--- config.mk ---
export PLATFORM = ihp-sg13g2
export DESIGN_NAME = ysyx_23060072_clint_timer
export DESIGN_NICKNAME = d
export VERILOG_FILES = /design/src/rtl/ysyx_23060072_clint_pkg.sv /design/src/rtl/ysyx_23060072_clint_prescaler.sv /design/src/rtl/ysyx_23060072_clint_timer.sv
export SDC_FILE = /design/constraint.sdc
export NUM_CORES = 1
export LEC_CHECK = 0
export CAP_MARGIN = 25
export CORE_ASPECT_RATIO = 0.7
export CORE_UTILIZATION = 50
export DETAILED_ROUTE_END_ITERATION = 16
export DONT_BUFFER_PORTS = 1
export PLACE_DENSITY = 0.71
export SYNTH_ARGS = -nofsm -noshare
export SYNTH_HDL_FRONTEND = slang
export SYNTH_HIERARCHICAL = 1
export SYNTH_SLANG_ARGS = --single-unit
--- constraint.sdc ---
create_clock -name clk -period 5.9 [get_ports clk]
set_input_delay 0 -clock clk [delete_from_list [all_inputs] [get_ports clk]]
set_output_delay 0 -clock clk [all_outputs]
set_load 0.01 [all_outputs]
--- src/rtl/ysyx_23060072_clint_pkg.sv ---
// Shared constants for the CLINT machine timer: register offsets inside the
// 32-byte window, CTRL bit positions and the default window base.
// The MSIP offset is only decoded when CLINT_MSIP_EN is defined.
package ysyx_23060072_clint_pkg;

  localparam logic [31:0] CLINT_BASE_ADDR = 32'h0200_0000;

  localparam logic [4:0] OFF_MTIME_LO    = 5'h00;
  localparam logic [4:0] OFF_MTIME_HI    = 5'h04;
  localparam logic [4:0] OFF_MTIMECMP_LO = 5'h08;
  localparam logic [4:0] OFF_MTIMECMP_HI = 5'h0C;
  localparam logic [4:0] OFF_CTRL        = 5'h10;
  localparam logic [4:0] OFF_PRESC       = 5'h14;
  localparam logic [4:0] OFF_MSIP        = 5'h18;

  localparam int CTRL_CNT_EN = 0;
  localparam int CTRL_IRQ_EN = 1;

  // True when addr falls inside the 32-byte window starting at base.
  function automatic logic in_window(input logic [31:0] addr, input logic [31:0] base);
    return addr[31:5] == base[31:5];
  endfunction

endpackage

--- src/rtl/ysyx_23060072_clint_prescaler.sv ---
// Prescaler for the CLINT timer: counts enabled cycles and emits a tick on the
// cycle its count matches the reload value, then restarts from zero.
module ysyx_23060072_clint_prescaler
  import ysyx_23060072_clint_pkg::*;
#(
  parameter int PRESC_W = 16
) (
  input  logic               clk,
  input  logic               rst,
  input  logic               cnt_en_i,
  input  logic               clr_i,
  input  logic [PRESC_W-1:0] presc_i,
  output logic               tick_o
);

  logic [PRESC_W-1:0] cnt_q;
  logic [PRESC_W-1:0] cnt_d;

  // Tick is combinational so mtime advances in the same cycle the count matches.
  assign tick_o = cnt_en_i && (cnt_q == presc_i);

  // Next count: a reload write wins, then wrap on tick, else count while enabled.
  always_comb begin
    cnt_d = cnt_q;
    if (clr_i) begin
      cnt_d = '0;
    end else if (tick_o) begin
      cnt_d = '0;
    end else if (cnt_en_i) begin
      cnt_d = cnt_q + 1'b1;
    end
  end

  // Count register.
  always_ff @(posedge clk or posedge rst) begin
    if (rst) begin
      cnt_q <= '0;
    end else begin
      cnt_q <= cnt_d;
    end
  end

endmodule

--- src/rtl/ysyx_23060072_clint_timer.sv ---
// Memory-mapped machine timer: 64-bit mtime/mtimecmp, prescaled counting,
// registered level interrupt and a single-beat bus with a one-cycle response.
// Optional MSIP register and soft_interrupt_o port under CLINT_MSIP_EN.
module ysyx_23060072_clint_timer
  import ysyx_23060072_clint_pkg::*;
#(
  parameter logic [31:0] BASE_ADDR = CLINT_BASE_ADDR,
  parameter int          PRESC_W   = 16,
  parameter logic [63:0] RST_CMP   = 64'hFFFF_FFFF_FFFF_FFFF
) (
  input  logic        clk,
  input  logic        rst,
  input  logic        en_i,
  input  logic        we_i,
  input  logic [31:0] addr_i,
  input  logic [31:0] wdata_i,
  output logic [31:0] rdata_o,
  output logic        rsp_o,
  output logic        timer_interrupt_o
`ifdef CLINT_MSIP_EN
  ,
  output logic        soft_interrupt_o
`endif
);

  logic [63:0]        mtime_q, mtime_d;
  logic [63:0]        mtimecmp_q, mtimecmp_d;
  logic [1:0]         ctrl_q, ctrl_d;
  logic [PRESC_W-1:0] presc_q, presc_d;
  logic [31:0]        hi_shadow_q, hi_shadow_d;
  logic [31:0]        rdata_q, rdata_d;
  logic               rsp_q;
  logic               irq_q, irq_d;
  logic               tick;
  logic               hit;
  logic               wr_hit;
  logic               rd_hit;
  logic [4:0]         offset;
  logic [31:0]        rd_val;
`ifdef CLINT_MSIP_EN
  logic               msip_q, msip_d;
`endif

  // Only word-aligned addresses inside the window are decoded.
  assign offset = addr_i[4:0];
  assign hit    = in_window(addr_i, BASE_ADDR) && (addr_i[1:0] == 2'b00);
  assign wr_hit = en_i && we_i && hit;
  assign rd_hit = en_i && !we_i && hit;

  ysyx_23060072_clint_prescaler #(
    .PRESC_W (PRESC_W)
  ) u_presc (
    .clk      (clk),
    .rst      (rst),
    .cnt_en_i (ctrl_q[CTRL_CNT_EN]),
    .clr_i    (wr_hit && (offset == OFF_PRESC)),
    .presc_i  (presc_q),
    .tick_o   (tick)
  );

  // Read mux over the register map; unmapped offsets read as zero.
  always_comb begin
    rd_val = '0;
    if (hit) begin
      case (offset)
        OFF_MTIME_LO:    rd_val = mtime_q[31:0];
        OFF_MTIME_HI:    rd_val = hi_shadow_q;
        OFF_MTIMECMP_LO: rd_val = mtimecmp_q[31:0];
        OFF_MTIMECMP_HI: rd_val = mtimecmp_q[63:32];
        OFF_CTRL:        rd_val = {30'b0, ctrl_q};
        OFF_PRESC:       rd_val = 32'(presc_q);
`ifdef CLINT_MSIP_EN
        OFF_MSIP:        rd_val = {31'b0, msip_q};
`endif
        default:         rd_val = '0;
      endcase
    end
  end

  // Register next state: a bus write to either mtime half replaces that half
  // and suppresses the tick increment for the cycle.
  always_comb begin
    mtime_d     = mtime_q;
    mtimecmp_d  = mtimecmp_q;
    ctrl_d      = ctrl_q;
    presc_d     = presc_q;
    hi_shadow_d = hi_shadow_q;
    rdata_d     = rdata_q;
`ifdef CLINT_MSIP_EN
    msip_d      = msip_q;
`endif
    if (tick) begin
      mtime_d = mtime_q + 64'd1;
    end
    if (wr_hit) begin
      case (offset)
        OFF_MTIME_LO:    mtime_d = {mtime_q[63:32], wdata_i};
        OFF_MTIME_HI:    mtime_d = {wdata_i, mtime_q[31:0]};
        OFF_MTIMECMP_LO: mtimecmp_d[31:0] = wdata_i;
        OFF_MTIMECMP_HI: mtimecmp_d[63:32] = wdata_i;
        OFF_CTRL:        ctrl_d = wdata_i[1:0];
        OFF_PRESC:       presc_d = wdata_i[PRESC_W-1:0];
`ifdef CLINT_MSIP_EN
        OFF_MSIP:        msip_d = wdata_i[0];
`endif
        default:         ;
      endcase
    end
    if (en_i && !we_i) begin
      rdata_d = rd_val;
    end
    if (rd_hit && (offset == OFF_MTIME_LO)) begin
      hi_shadow_d = mtime_q[63:32];
    end
    irq_d = ctrl_q[CTRL_IRQ_EN] && (mtime_q >= mtimecmp_q);
  end

  // State registers, cleared asynchronously.
  always_ff @(posedge clk or posedge rst) begin
    if (rst) begin
      mtime_q     <= '0;
      mtimecmp_q  <= RST_CMP;
      ctrl_q      <= '0;
      presc_q     <= '0;
      hi_shadow_q <= '0;
      rdata_q     <= '0;
      rsp_q       <= 1'b0;
      irq_q       <= 1'b0;
    end else begin
      mtime_q     <= mtime_d;
      mtimecmp_q  <= mtimecmp_d;
      ctrl_q      <= ctrl_d;
      presc_q     <= presc_d;
      hi_shadow_q <= hi_shadow_d;
      rdata_q     <= rdata_d;
      rsp_q       <= en_i;
      irq_q       <= irq_d;
    end
  end

`ifdef CLINT_MSIP_EN
  // Software interrupt pending bit.
  always_ff @(posedge clk or posedge rst) begin
    if (rst) begin
      msip_q <= 1'b0;
    end else begin
      msip_q <= msip_d;
    end
  end

  assign soft_interrupt_o = msip_q;
`endif

  assign rdata_o           = rdata_q;
  assign rsp_o             = rsp_q;
  assign timer_interrupt_o = irq_q;

endmodule
# --- Word level (Yosys, flattened, before mapping) ---
# Cells that the tools add are included.
word_totals:
  register_bits: 228
  output_inout_bits: 34
op_classes:
  n_addsub: 2
  magnitude_cmp: 1
  eq_ne: 9
  n_mux: 8
  reduce_logical: 17
op_table:
  columns: ["cell", "n"]
  rows:
  - ["$pmux W32 S6", 1]
  - ["$mux W64", 2]
  - ["$pmux W64 S2", 1]
  - ["$add A64 B1 Y64 const B", 1]
  - ["$ge A64 B64 Y1", 1]
  - ["$mux W16", 3]
  - ["$mux W32", 1]
  - ["$eq A27 B21 Y1 const B", 1]
  - ["$add A16 B1 Y16 const B", 1]
  - ["$eq A16 B16 Y1", 1]
  - ["$eq A5 B4 Y1 const B", 2]
  - ["$eq A5 B5 Y1 const B", 2]
  - ["$logic_and A1 B1 Y1", 9]
  - ["$reduce_and A2 Y1", 4]
  - ["$eq A5 B3 Y1 const B", 1]
  - ["$logic_not A5 Y1", 1]
  - ["$ne A2 B2 Y1 const B", 2]
  - ["$reduce_bool A3 Y1", 1]
  - ["$logic_not A2 Y1", 1]
  - ["$logic_not A1 Y1", 1]

# --- Longest topological paths before layout ---
# Gate-level depths: netlist of the first run.
depth:
  ltp_word: 5
  ltp_mapped: 16
  ltp_nobuf: 12

# --- Hierarchy ---
# The synthesis of the first run kept the hierarchy.
modules_own_cells:
  columns: ["mod", "n_inst", "cells_per_inst", "area_each_um2"]
  rows:
  - ["ysyx_23060072_clint_timer", 1, 1448, 22172.9]
  - ["ysyx_23060072_clint_prescaler", 1, 103, 1729.1]

# --- Worst setup path before layout of the first run ---
# No wires, ideal clock.
synth_timing:
  path_kind: "reg-to-reg"
  from: "reg u_presc.cnt_q[12]"
  to: "reg mtime_q[63]"
  setup_ns: 0.117
  t_arrival_ns: 2.421
  t_required_ns: 5.783
  path_slack_ns: 3.362
  stages_incl_launch_ff: 17
  path_cell_list: "dfrbpq_1 xor2_1 nor4_1 nand4_1 nor2_1 and3_2 buf_8 and4_1 buf_8 nand4_1 buf_4 nor4_2 and4_1 buf_4 nand4_1 o21ai_1 a21o_1"
synth_via:
  elab_chain_cells: 5
synth_lines:
  columns: ["item", "line", "text"]
  rows:
  - ["start, declared", "ysyx_23060072_clint_prescaler.sv:16", "logic [PRESC_W-1:0] cnt_q;"]
  - ["start signal, assigned", "ysyx_23060072_clint_prescaler.sv:39", "cnt_q <= cnt_d;"]
  - ["$eq A16 B16 Y1 (*)", "ysyx_23060072_clint_prescaler.sv:20", "assign tick_o = cnt_en_i && (cnt_q == presc_i);"]
  - ["$logic_and A1 B1 Y1 (*)", "ysyx_23060072_clint_prescaler.sv:20", null]
  - ["named net tick", "ysyx_23060072_clint_timer.sv:34", "logic tick;"]
  - ["$mux W64 (*)", "ysyx_23060072_clint_timer.sv:92", "if (tick) begin"]
  - ["$pmux W64 S2", "ysyx_23060072_clint_timer.sv:96", "case (offset)"]
  - ["$mux W64 (*)", "ysyx_23060072_clint_timer.sv:95", "if (wr_hit) begin"]
  - ["end signal, assigned", "ysyx_23060072_clint_timer.sv:130", "mtime_q <= mtime_d;"]
  - ["end, declared", "ysyx_23060072_clint_timer.sv:26", "logic [63:0] mtime_q, mtime_d;"]
# Mark *: on every way through the listed nets, which the timed path passes. The rest lies on a longest branch.
# A chain may end at the register's enable or synchronous reset.

# --- Final worst setup path of the first run ---
layout_timing:
  from: "reg u_presc.cnt_q[9]"
  to: "reg mtime_q[63]"
# The elaborated chain is that of the path after synthesis.

==> flow_summary.json, run 1 <==
{
  "wl_metal3_mm": 29.3,
  "nWellTaps": 0,
  "root_buffer": "buf_8",
  "pin_count": 102,
  "start_kind": "flip-flop",
  "metal2_usage_pct": 23.9,
  "initial_core_util_pct": 50.5,
  "cpMostUsedCell": "nand4_1",
  "top_usage_layer": "Metal2",
  "ant_nets": 0,
  "status": "completed",
  "grt_pass1_vias": 11800,
  "core_area_sq_mm": 0.0473,
  "grt_overflow_total": 0,
  "drt_pass1_iterations": 5,
  "final_cell_mix": "o21ai_1 (237), dfrbpq_1 (228), nand2_1 (154)",
  "p_per_area_mw_per_mm2": 136,
  "wl_mm": 57.5,
  "die_y_um": 218,
  "drv_cap": 0,
  "hold_class": "input port to flip-flop",
  "crit_fanout": 8,
  "cts.clk_slew.worst_paths_ps": 30,
  "slew_violations": 0,
  "hpwl_mm": 43.7,
  "max_stage_delay_ps": 370,
  "drv_fanout": 0,
  "cts_buffers": 38,
  "setup_slack_ps": 2650,
  "critical_path.endpoint_type": "flip-flop",
  "cts_setup_buffers": 0,
  "track_usage_pct": 11.4,
  "viasPerCell": 7.32,
  "yosysUniqueCellTypes": 32,
  "grt_start_max_net_pins": 64,
  "post-place-ws_ps": 2800,
  "wire_per_inst_um": 35.5,
  "fill_cells": 2577,
  "post-route-util_pct": 54.8,
  "synth_cells": 1551,
  "nNetsFinal": 1681,
  "slew_headroom_pct": 78.7,
  "tritoncts": "built",
  "metal4_usage_pct": 0.326,
  "grt_antenna_before_repair": 0,
  "drive_gt1_share_pct": 2.91,
  "crit_arrival_ps": 3430,
  "fmax_mhz": 308,
  "metal4RoutedLength_mm": 2.21,
  "skew_ps": 13.8,
  "finalCritPeriodShare_pct": 55.1,
  "slowest_stage": "nor4_2",
  "path_class": "flip-flop to flip-flop",
  "grt_pass1_wl_mm": 85.8,
  "finalWeightedCongestion": 0.490,
  "regArea_sq_mm": 0.0112,
  "worstPathCellList": "xor2_1, nor4_1, nand4_1, nor2_1, and3_2, and4_1, nand4_1, nor4_2, and4_1, nand4_1, o21ai_1, a21o_1",
  "use_metal3_pct": 21.2,
  "htreeDepth": 3,
  "critPathBufInv": 0,
  "hold_slack_ps": 0.872,
  "final_common_cell": "o21ai_1",
  "die_area_sq_mm": 0.0646,
  "clock-sinks": 228,
  "drcViolationCount": 0,
  "netlist_area_sq_mm": 0.0239,
  "vias": 11800,
  "synth-seq-cells": 228,
  "cp_data_required_time_ps": 6080,
  "ys_seq_area_share_pct": 46.7,
  "areaGrowthSynthToFinish_pct": 8.48,
  "rsz0062_at_grt": "false",
  "tightestPinTransition_ps": 535,
  "insertion_delay_ps": 300,
  "tns_ps": 0,
  "port_buffers": 0,
  "finalSetupViolations": 0,
  "p_leak_nw": 1480,
  "crit_family": "simple AND/OR/NAND/NOR gates",
  "drt-initial-drc-count": 962,
  "rows": 48,
  "yosysWarnings": 4,
  "fin_crit_ps": 3250,
  "drt-metal2-wl_mm": 25.6,
  "multi_input_area_sq_mm": 0.0111,
  "cts_buffer_depth": 3,
  "ys.flop_type": "dfrbpq_1",
  "peakVddDrop_mv": 3.41,
  "syn_area_per_cell_sq_um": 15.4,
  "die_x_um": 296,
  "synth_nets": 1619,
  "hold_viol": 0
}
-- final cells by class --
cell class	instances	area share, %
flip-flops and latches	228	43.1
multi-input cells	1102	42.7
clock buffers	41	6.42
repair buffers	178	6.35
inverters	65	1.36
diodes	4	0.0840
clock inverters	1	0.0420
-- registers in the layout, indices dropped and copies added, names as in the netlist --
signal             cells
timer_interrupt_o      1
rsp_o                  1
ctrl_q                 2
mtime_q               64
u_presc/cnt_q         16
presc_q               16
hi_shadow_q           32
rdata_o               32
mtimecmp_q            64
-- worst paths after layout --
| check | start | to | slack [ps] | depth (start not counted) |
|---|---|---|---|---|
| hold / removal | addr_i[2] | rdata_o[27] | 0.9 | 4 |
| setup / recovery | u_presc/cnt_q[9] | mtime_q[63] | 2650 | 12 |
| min in group asynchronous | rst | rdata_o[4] | 120 | 2 |
| setup reg to reg | u_presc/cnt_q[9] | mtime_q[63] | 2650 | 12 |
| max in group asynchronous | rst | rdata_o[8] | 4750 | 6 |
| hold reg to reg | mtimecmp_q[6] | mtimecmp_q[6] | 310 | 2 |
-- timing repair --
item	4_1_cts	5_1_grt
hold endpoints to repair	165	0
hold buffers	39	0
resized for setup	0	0
-- report_power, final --
| part | internal (mW) | switching [mW] | total [mW] |
|---|---|---|---|
| Clock | 0.900 | 0.488 | 1.39 |
| Sequential | 2.05 | 0.000153 | 2.06 |
| Combinational | 0.0284 | 0.0561 | 0.0847 |
| Total | 2.98 | 0.545 | 3.53 |
-- cell families after synthesis --
| family | synth area share, % |
|---|---|
| AO/OA/AOI/OAI | 19.3 |
| XOR/XNOR | 3.70 |
| buffers and inverters | 6.98 |
| flip-flops | 46.7 |
| multiplexers | 4.25 |
| AND/OR/NAND/NOR | 19.0 |
-- routing by layer --
metal	vias up	share of wire, %
Metal1	5743	-
Metal2	5666	44
Metal3	408	51
Metal4	29	3.9
Metal5	-	0.75
-- worst min-delay path, delay by kind of cell --
kind | cells | cell delay, ps
simple gates | 1 | 50
compound gates | 3 | 200
-- through the flow --
stage | instance area (sq um) | power (mW) | cells
finish | 25900 | 3.53 | 1619
global route | 25900 | 3.59 | 1615
CTS | 25900 | 3.53 | 1613
detailed placement | 23600 | 2.12 | 1532
global placement | 23600 | 2.12 | 1532
floorplan | 23900 | 2.13 | 1551
-- cells in the mapped netlist (8+ instances only) --
cell	count	share of area [%]
o21ai_1	237	9.0
dfrbpq_1	228	47
nand2_1	154	4.7
buf_1	134	4.1
nor2_1	93	2.8
a21oi_1	92	3.5
a22oi_1	72	3.3
inv_1	65	1.5
mux2_1	56	4.3
nand3_1	40	1.5
nand4_1	39	1.8
nor3_1	39	1.5
nand2b_1	38	1.4
xor2_1	36	2.2
a21o_1	35	1.9
and2_1	34	1.3
a221oi_1	28	1.7
or2_1	25	0.95
xnor2_1	25	1.5
nor4_1	22	1.0
and3_1	9	0.48
buf_2	9	0.34
and4_1	8	0.49
buf_8	8	0.79
Note: power is estimated with default switching activity, not from simulation.
==> inputs of run 2 (changes only) <==
==> constraint.sdc (replaced) <==
create_clock -name clk -period 3.1 [get_ports clk]
set_input_delay 0 -clock clk [delete_from_list [all_inputs] [get_ports clk]]
set_output_delay 0 -clock clk [all_outputs]
set_load 0.01 [all_outputs]
==> flow_summary.json, run 2 (synthesis results as in run 1) <==
{
  "status": "complete, but fails checks",
  "violations": "negative hold slack",
  "peakVddDrop_mv": 9.39,
  "tritoncts": "built",
  "hold_slack_ps": -7.37,
  "p_leak_nw": 1480,
  "cpMostUsedCell": "nand4_1",
  "finalCritPeriodShare_pct": 91.3,
  "vias": 11900,
  "drt-initial-drc-count": 795,
  "finalWeightedCongestion": 0.494,
  "finalSetupViolations": 0,
  "port_buffers": 0,
  "core_area_sq_mm": 0.0473,
  "multi_input_area_sq_mm": 0.0111,
  "wire_per_inst_um": 35.4,
  "fmax_mhz": 353,
  "grt_start_max_net_pins": 66,
  "post-place-ws_ps": 322,
  "p_per_area_mw_per_mm2": 258,
  "wl_mm": 57.5,
  "top_regs": "mtime_q (64), mtimecmp_q (64)",
  "final_common_cell": "o21ai_1",
  "root_buffer": "buf_8",
  "tightestPinTransition_ps": 782,
  "clock-sinks": 228,
  "regArea_sq_mm": 0.0112,
  "cts_setup_buffers": 0,
  "hpwl_mm": 44.1,
  "worstPathCellList": "xor2_1, nor4_1, nand4_1, nor2_1, and3_2, and4_1, nand4_1, nor4_2, and4_1, nand4_1, o21ai_1, a21o_1",
  "die_y_um": 218,
  "stdcell_area_sq_mm": 0.0260,
  "drt_pass1_iterations": 5,
  "slowest_stage": "and4_1",
  "grt_overflow_total": 0,
  "track_usage_pct": 11.4,
  "max_stage_delay_ps": 300,
  "skew_ps": 15.1,
  "fill_cells": 2581,
  "initial_core_util_pct": 50.5,
  "grt_pass1_wl_mm": 85.8,
  "cts.clk_slew.worst_paths_ps": 20,
  "hold_class": "input port to flip-flop",
  "final_cell_mix": "o21ai_1 (237), dfrbpq_1 (228), nand2_1 (154)",
  "slew_violations": 0,
  "tns_ps": 0,
  "power_mw": 6.69,
  "crit_family": "simple AND/OR/NAND/NOR gates",
  "grt_pass1_vias": 11700,
  "grt_antenna_before_repair": 0,
  "areaGrowthSynthToFinish_pct": 8.73,
  "rows": 48,
  "start_kind": "flip-flop",
  "ant_nets": 0,
  "viasPerCell": 7.32,
  "cts_buffer_depth": 3,
  "die_area_sq_mm": 0.0646,
  "path_class": "flip-flop to flip-flop",
  "drv_fanout": 0,
  "slew_headroom_pct": 68.8,
  "cts_buffers": 38,
  "setup_slack_ps": 268,
  "nNetsFinal": 1691,
  "nWellTaps": 0,
  "critical_path.endpoint_type": "flip-flop",
  "crit_fanout": 7,
  "drv_cap": 0,
  "drcViolationCount": 0,
  "pin_count": 102,
  "crit_arrival_ps": 3010,
  "rsz0062_at_grt": "false",
  "cp_data_required_time_ps": 3280,
  "die_x_um": 296,
  "htreeDepth": 3,
  "n_antenna_cell": 0,
  "placed_area_sq_mm": 0.0237,
  "fin_crit_ps": 2830,
  "drive_gt1_share_pct": 3.20,
  "critPathBufInv": 0,
  "hold_viol": 1,
  "insertion_delay_ps": 310
}
## run 2: layer usage
layer,wire (um),global-route usage (%),vias up
Metal4,2140,0.160,30
Metal5,297,0.111,-
Metal1,-,-,5756
Metal2,25800,24.2,5694
Metal3,29300,21.2,418
## run 2: area by class of cell
cell class	instances	area share [%]
sequential	228	43.0
clock inverter	1	0.0419
inverter	65	1.37
timing repair buffer	188	6.64
multi-input combinational	1102	42.6
clock buffer	41	6.40
## run 2: worst register-to-register path, stage delays in order, from the launching register on
cell and delay (ps):
dfrbpq_1 200, xor2_1 120, nor4_1 180, nand4_1 280
nor2_1 270, and3_2 240, and4_1 250, nand4_1 160
nor4_2 200, and4_1 300, nand4_1 250, o21ai_1 160
a21o_1 100
## run 2: through the flow
stage,util (%),cells
after floorplan,-,1551
after global placement,50.0,1542
after detailed placement,50.0,1542
after CTS,54.9,1622
after global routing,55.0,1625
final,55.0,1625
## run 2: path summary, 6_finish.rpt
kind / from / end / slack [ps] / cells past startpoint
worst max register to register: u_presc/cnt_q[13] / mtime_q[62] / 270 / 12
worst min register to register: mtimecmp_q[52] / mtimecmp_q[52] / 310 / 2
worst max-delay path: u_presc/cnt_q[13] / mtime_q[62] / 270 / 12
min in group asynchronous: rst / u_presc/cnt_q[0] / 260 / 2
worst min-delay path: addr_i[2] / ctrl_q[0] / -7 / 2
max in group asynchronous: rst / mtime_q[26] / 1700 / 6
## run 2: repair_timing
item	CTS	global route
hold endpoints to repair	161	1
hold buffers	38	1
resized for setup	0	0
## run 2: power by group
group	total [mW]	switching [mW]	internal [mW]
Combinational	0.163	0.109	0.0542
Clock	2.62	0.906	1.71
Sequential	3.91	0.000286	3.91
==> inputs of run 3 (changes only) <==
--- a/config.mk
+++ b/config.mk
@@ -6,11 +6,13 @@
 export NUM_CORES = 1
 export LEC_CHECK = 0
 export CAP_MARGIN = 25
+export CELL_PAD_IN_SITES_DETAIL_PLACEMENT = 0
+export CELL_PAD_IN_SITES_GLOBAL_PLACEMENT = 1
 export CORE_ASPECT_RATIO = 0.7
 export CORE_UTILIZATION = 50
 export DETAILED_ROUTE_END_ITERATION = 16
 export DONT_BUFFER_PORTS = 1
-export PLACE_DENSITY = 0.71
+export PLACE_DENSITY = 0.85
 export SYNTH_ARGS = -nofsm -noshare
 export SYNTH_HDL_FRONTEND = slang
 export SYNTH_HIERARCHICAL = 1
==> flow_summary.json, run 3 (synthesis results as in run 1) <==
{
  "cts_buffers": 38,
  "seq_power_share_pct": 58.3,
  "peakVddDrop_mv": 4.97,
  "finalCritPeriodShare_pct": 93.9,
  "grt_pass1_vias": 11700,
  "die_area_sq_mm": 0.0646,
  "path_class": "flip-flop to flip-flop",
  "min_from": "addr_i[2]",
  "critical_path.endpoint_type": "flip-flop",
  "startpoint": "u_presc/cnt_q[9]",
  "wire_per_inst_um": 37.4,
  "pin_count": 102,
  "track_usage_pct": 12.1,
  "max_stage_delay_ps": 390,
  "port_buffers": 0,
  "cp_data_required_time_ps": 3260,
  "nWellTaps": 0,
  "viasPerCell": 7.37,
  "slew_violations": 0,
  "whs_path_depth": 4,
  "fmax_mhz": 344,
  "hold_buffers": 37,
  "die_x_um": 296,
  "hpwl_mm": 47.2,
  "r2r-end": "mtime_q[50]",
  "cts_resized": 0,
  "final_cell_mix": "o21ai_1 (237), dfrbpq_1 (228), nand2_1 (154)",
  "tns_ps": 0,
  "drive_gt1_share_pct": 3.33,
  "slowest_stage": "nor4_1",
  "finalSetupViolations": 0,
  "grt_antenna_before_repair": 0,
  "initial_core_util_pct": 50.5,
  "tritoncts": "built",
  "hold_slack_ps": -1.75,
  "insertion_delay_ps": 300,
  "crit_fanout": 8,
  "n_antenna_cell": 0,
  "final_common_cell": "o21ai_1",
  "grt_pass1_wl_mm": 89.7,
  "hold_class": "input port to flip-flop",
  "rows": 48,
  "areaGrowthSynthToFinish_pct": 8.57,
  "grt_overflow_total": 0,
  "core_area_sq_mm": 0.0473,
  "post-place-ws_ps": 305,
  "worstPathCellList": "xor2_1, nor4_1, nand4_1, nor2_1, and3_2, and4_1, nand4_1, buf_1, nor4_1, nand2_1, a21oi_1, nor2_1, a221oi_1",
  "drt_pass1_iterations": 5,
  "cts_buffer_depth": 3,
  "drv_fanout": 0,
  "worstRegToRegCells": 13,
  "htreeDepth": 3,
  "vias": 11900,
  "drt-initial-drc-count": 648,
  "slew_headroom_pct": 65.6,
  "drv_cap": 0,
  "skew_ps": 10.5,
  "die_y_um": 218,
  "rsz0062_at_grt": "false",
  "tightestPinTransition_ps": 863,
  "pwr-share-comb_pct": 2.5,
  "r2r_setup_slack_ps": 190,
  "wl_mm": 60.7,
  "p_clk_share_pct": 39.2,
  "crit_arrival_ps": 3070,
  "clock-sinks": 228,
  "hold_viol": 1,
  "sw_frac_of_total_pct": 15.3,
  "violations": "negative hold slack",
  "min_to": "rdata_o[16]",
  "p_per_area_mw_per_mm2": 258,
  "p_switching_mw": 1.03,
  "start_kind": "flip-flop",
  "crit-reg2reg-launch": "u_presc/cnt_q[9]",
  "cts.clk_slew.worst_paths_ps": 30,
  "top_regs": "mtime_q (64), mtimecmp_q (64)",
  "setup_slack_ps": 190,
  "finalWeightedCongestion": 0.539,
  "root_buffer": "buf_8",
  "cts_setup_buffers": 0,
  "fin_crit_ps": 2910,
  "drcViolationCount": 0,
  "status": "complete, but fails checks",
  "ant_nets": 0,
  "nNetsFinal": 1687,
  "internal_power_mw": 5.68,
  "grt_start_max_net_pins": 67,
  "p_leak_nw": 1480
}
## run 3: cell types whose count changed in the layout (fill, tap and decap cells not counted)
cell           delta
dlygate4sd3_1     -2
buf_1             -4
buf_4             +1
buf_2             +1
## run 3: worst max-delay path by stage
stage	slack (ps)	endpoint	cells past startpoint
floorplan	560	mtime_q[63]	16
global placement	430	mtime_q[62]	12
detailed placement	300	mtime_q[43]	12
CTS	290	mtime_q[43]	12
global route	7	mtime_q[62]	12
finish	190	mtime_q[50]	13
## run 3: power by group through the flow
stage / logic, mW / clock network [mW] / registers [mW]
floorplan: 0.0723 / 0 / 3.96
global placement: 0.102 / 0 / 3.94
detailed placement: 0.102 / 0 / 3.94
CTS: 0.162 / 2.62 / 3.91
global route: 0.176 / 2.73 / 3.91
finish: 0.165 / 2.63 / 3.91
## run 3: area by class of cell
| cell class | count | area (sq um) |
|---|---|---|
| fill | 2573 | 21300 |
| sequential | 228 | 11200 |
| multi-input combinational | 1102 | 11100 |
| timing repair buffer | 184 | 1690 |
| clock buffer | 41 | 1660 |
| inverter | 65 | 356 |
| clock inverter | 1 | 10.9 |
## run 3: layer usage
layer | wire, um | vias to the layer above | track usage [%] | part of all wire (%)
Metal1 | - | 5763 | - | -
Metal2 | 25300 | 5691 | 24.4 | 42
Metal5 | 485 | - | 0.259 | 0.80
Metal3 | 32400 | 466 | 23.4 | 53
Metal4 | 2500 | 26 | 0.200 | 4.1
## run 3: through the flow
stage	cell area, sq um	util (%)	cells	power (mW)	hold slack (ps)
detailed placement	23700	50.0	1540	4.05	33.4
CTS	25900	54.8	1619	6.69	10.1
finish	26000	54.9	1621	6.70	-1.75
global placement	23700	50.0	1540	4.05	33.5
floorplan	23900	-	1551	4.03	32.2
global route	26000	54.9	1621	6.81	25.3
## run 3: critical path: cells and delay by family, from the launching register on
kind | cells | cell delay (ps)
AOI/OAI and AO/OA | 2 | 200
xor gates and xnor gates | 1 | 130
buffers and inverters | 1 | 200
DFF | 1 | 210
and+or+nand+nor | 9 | 2040
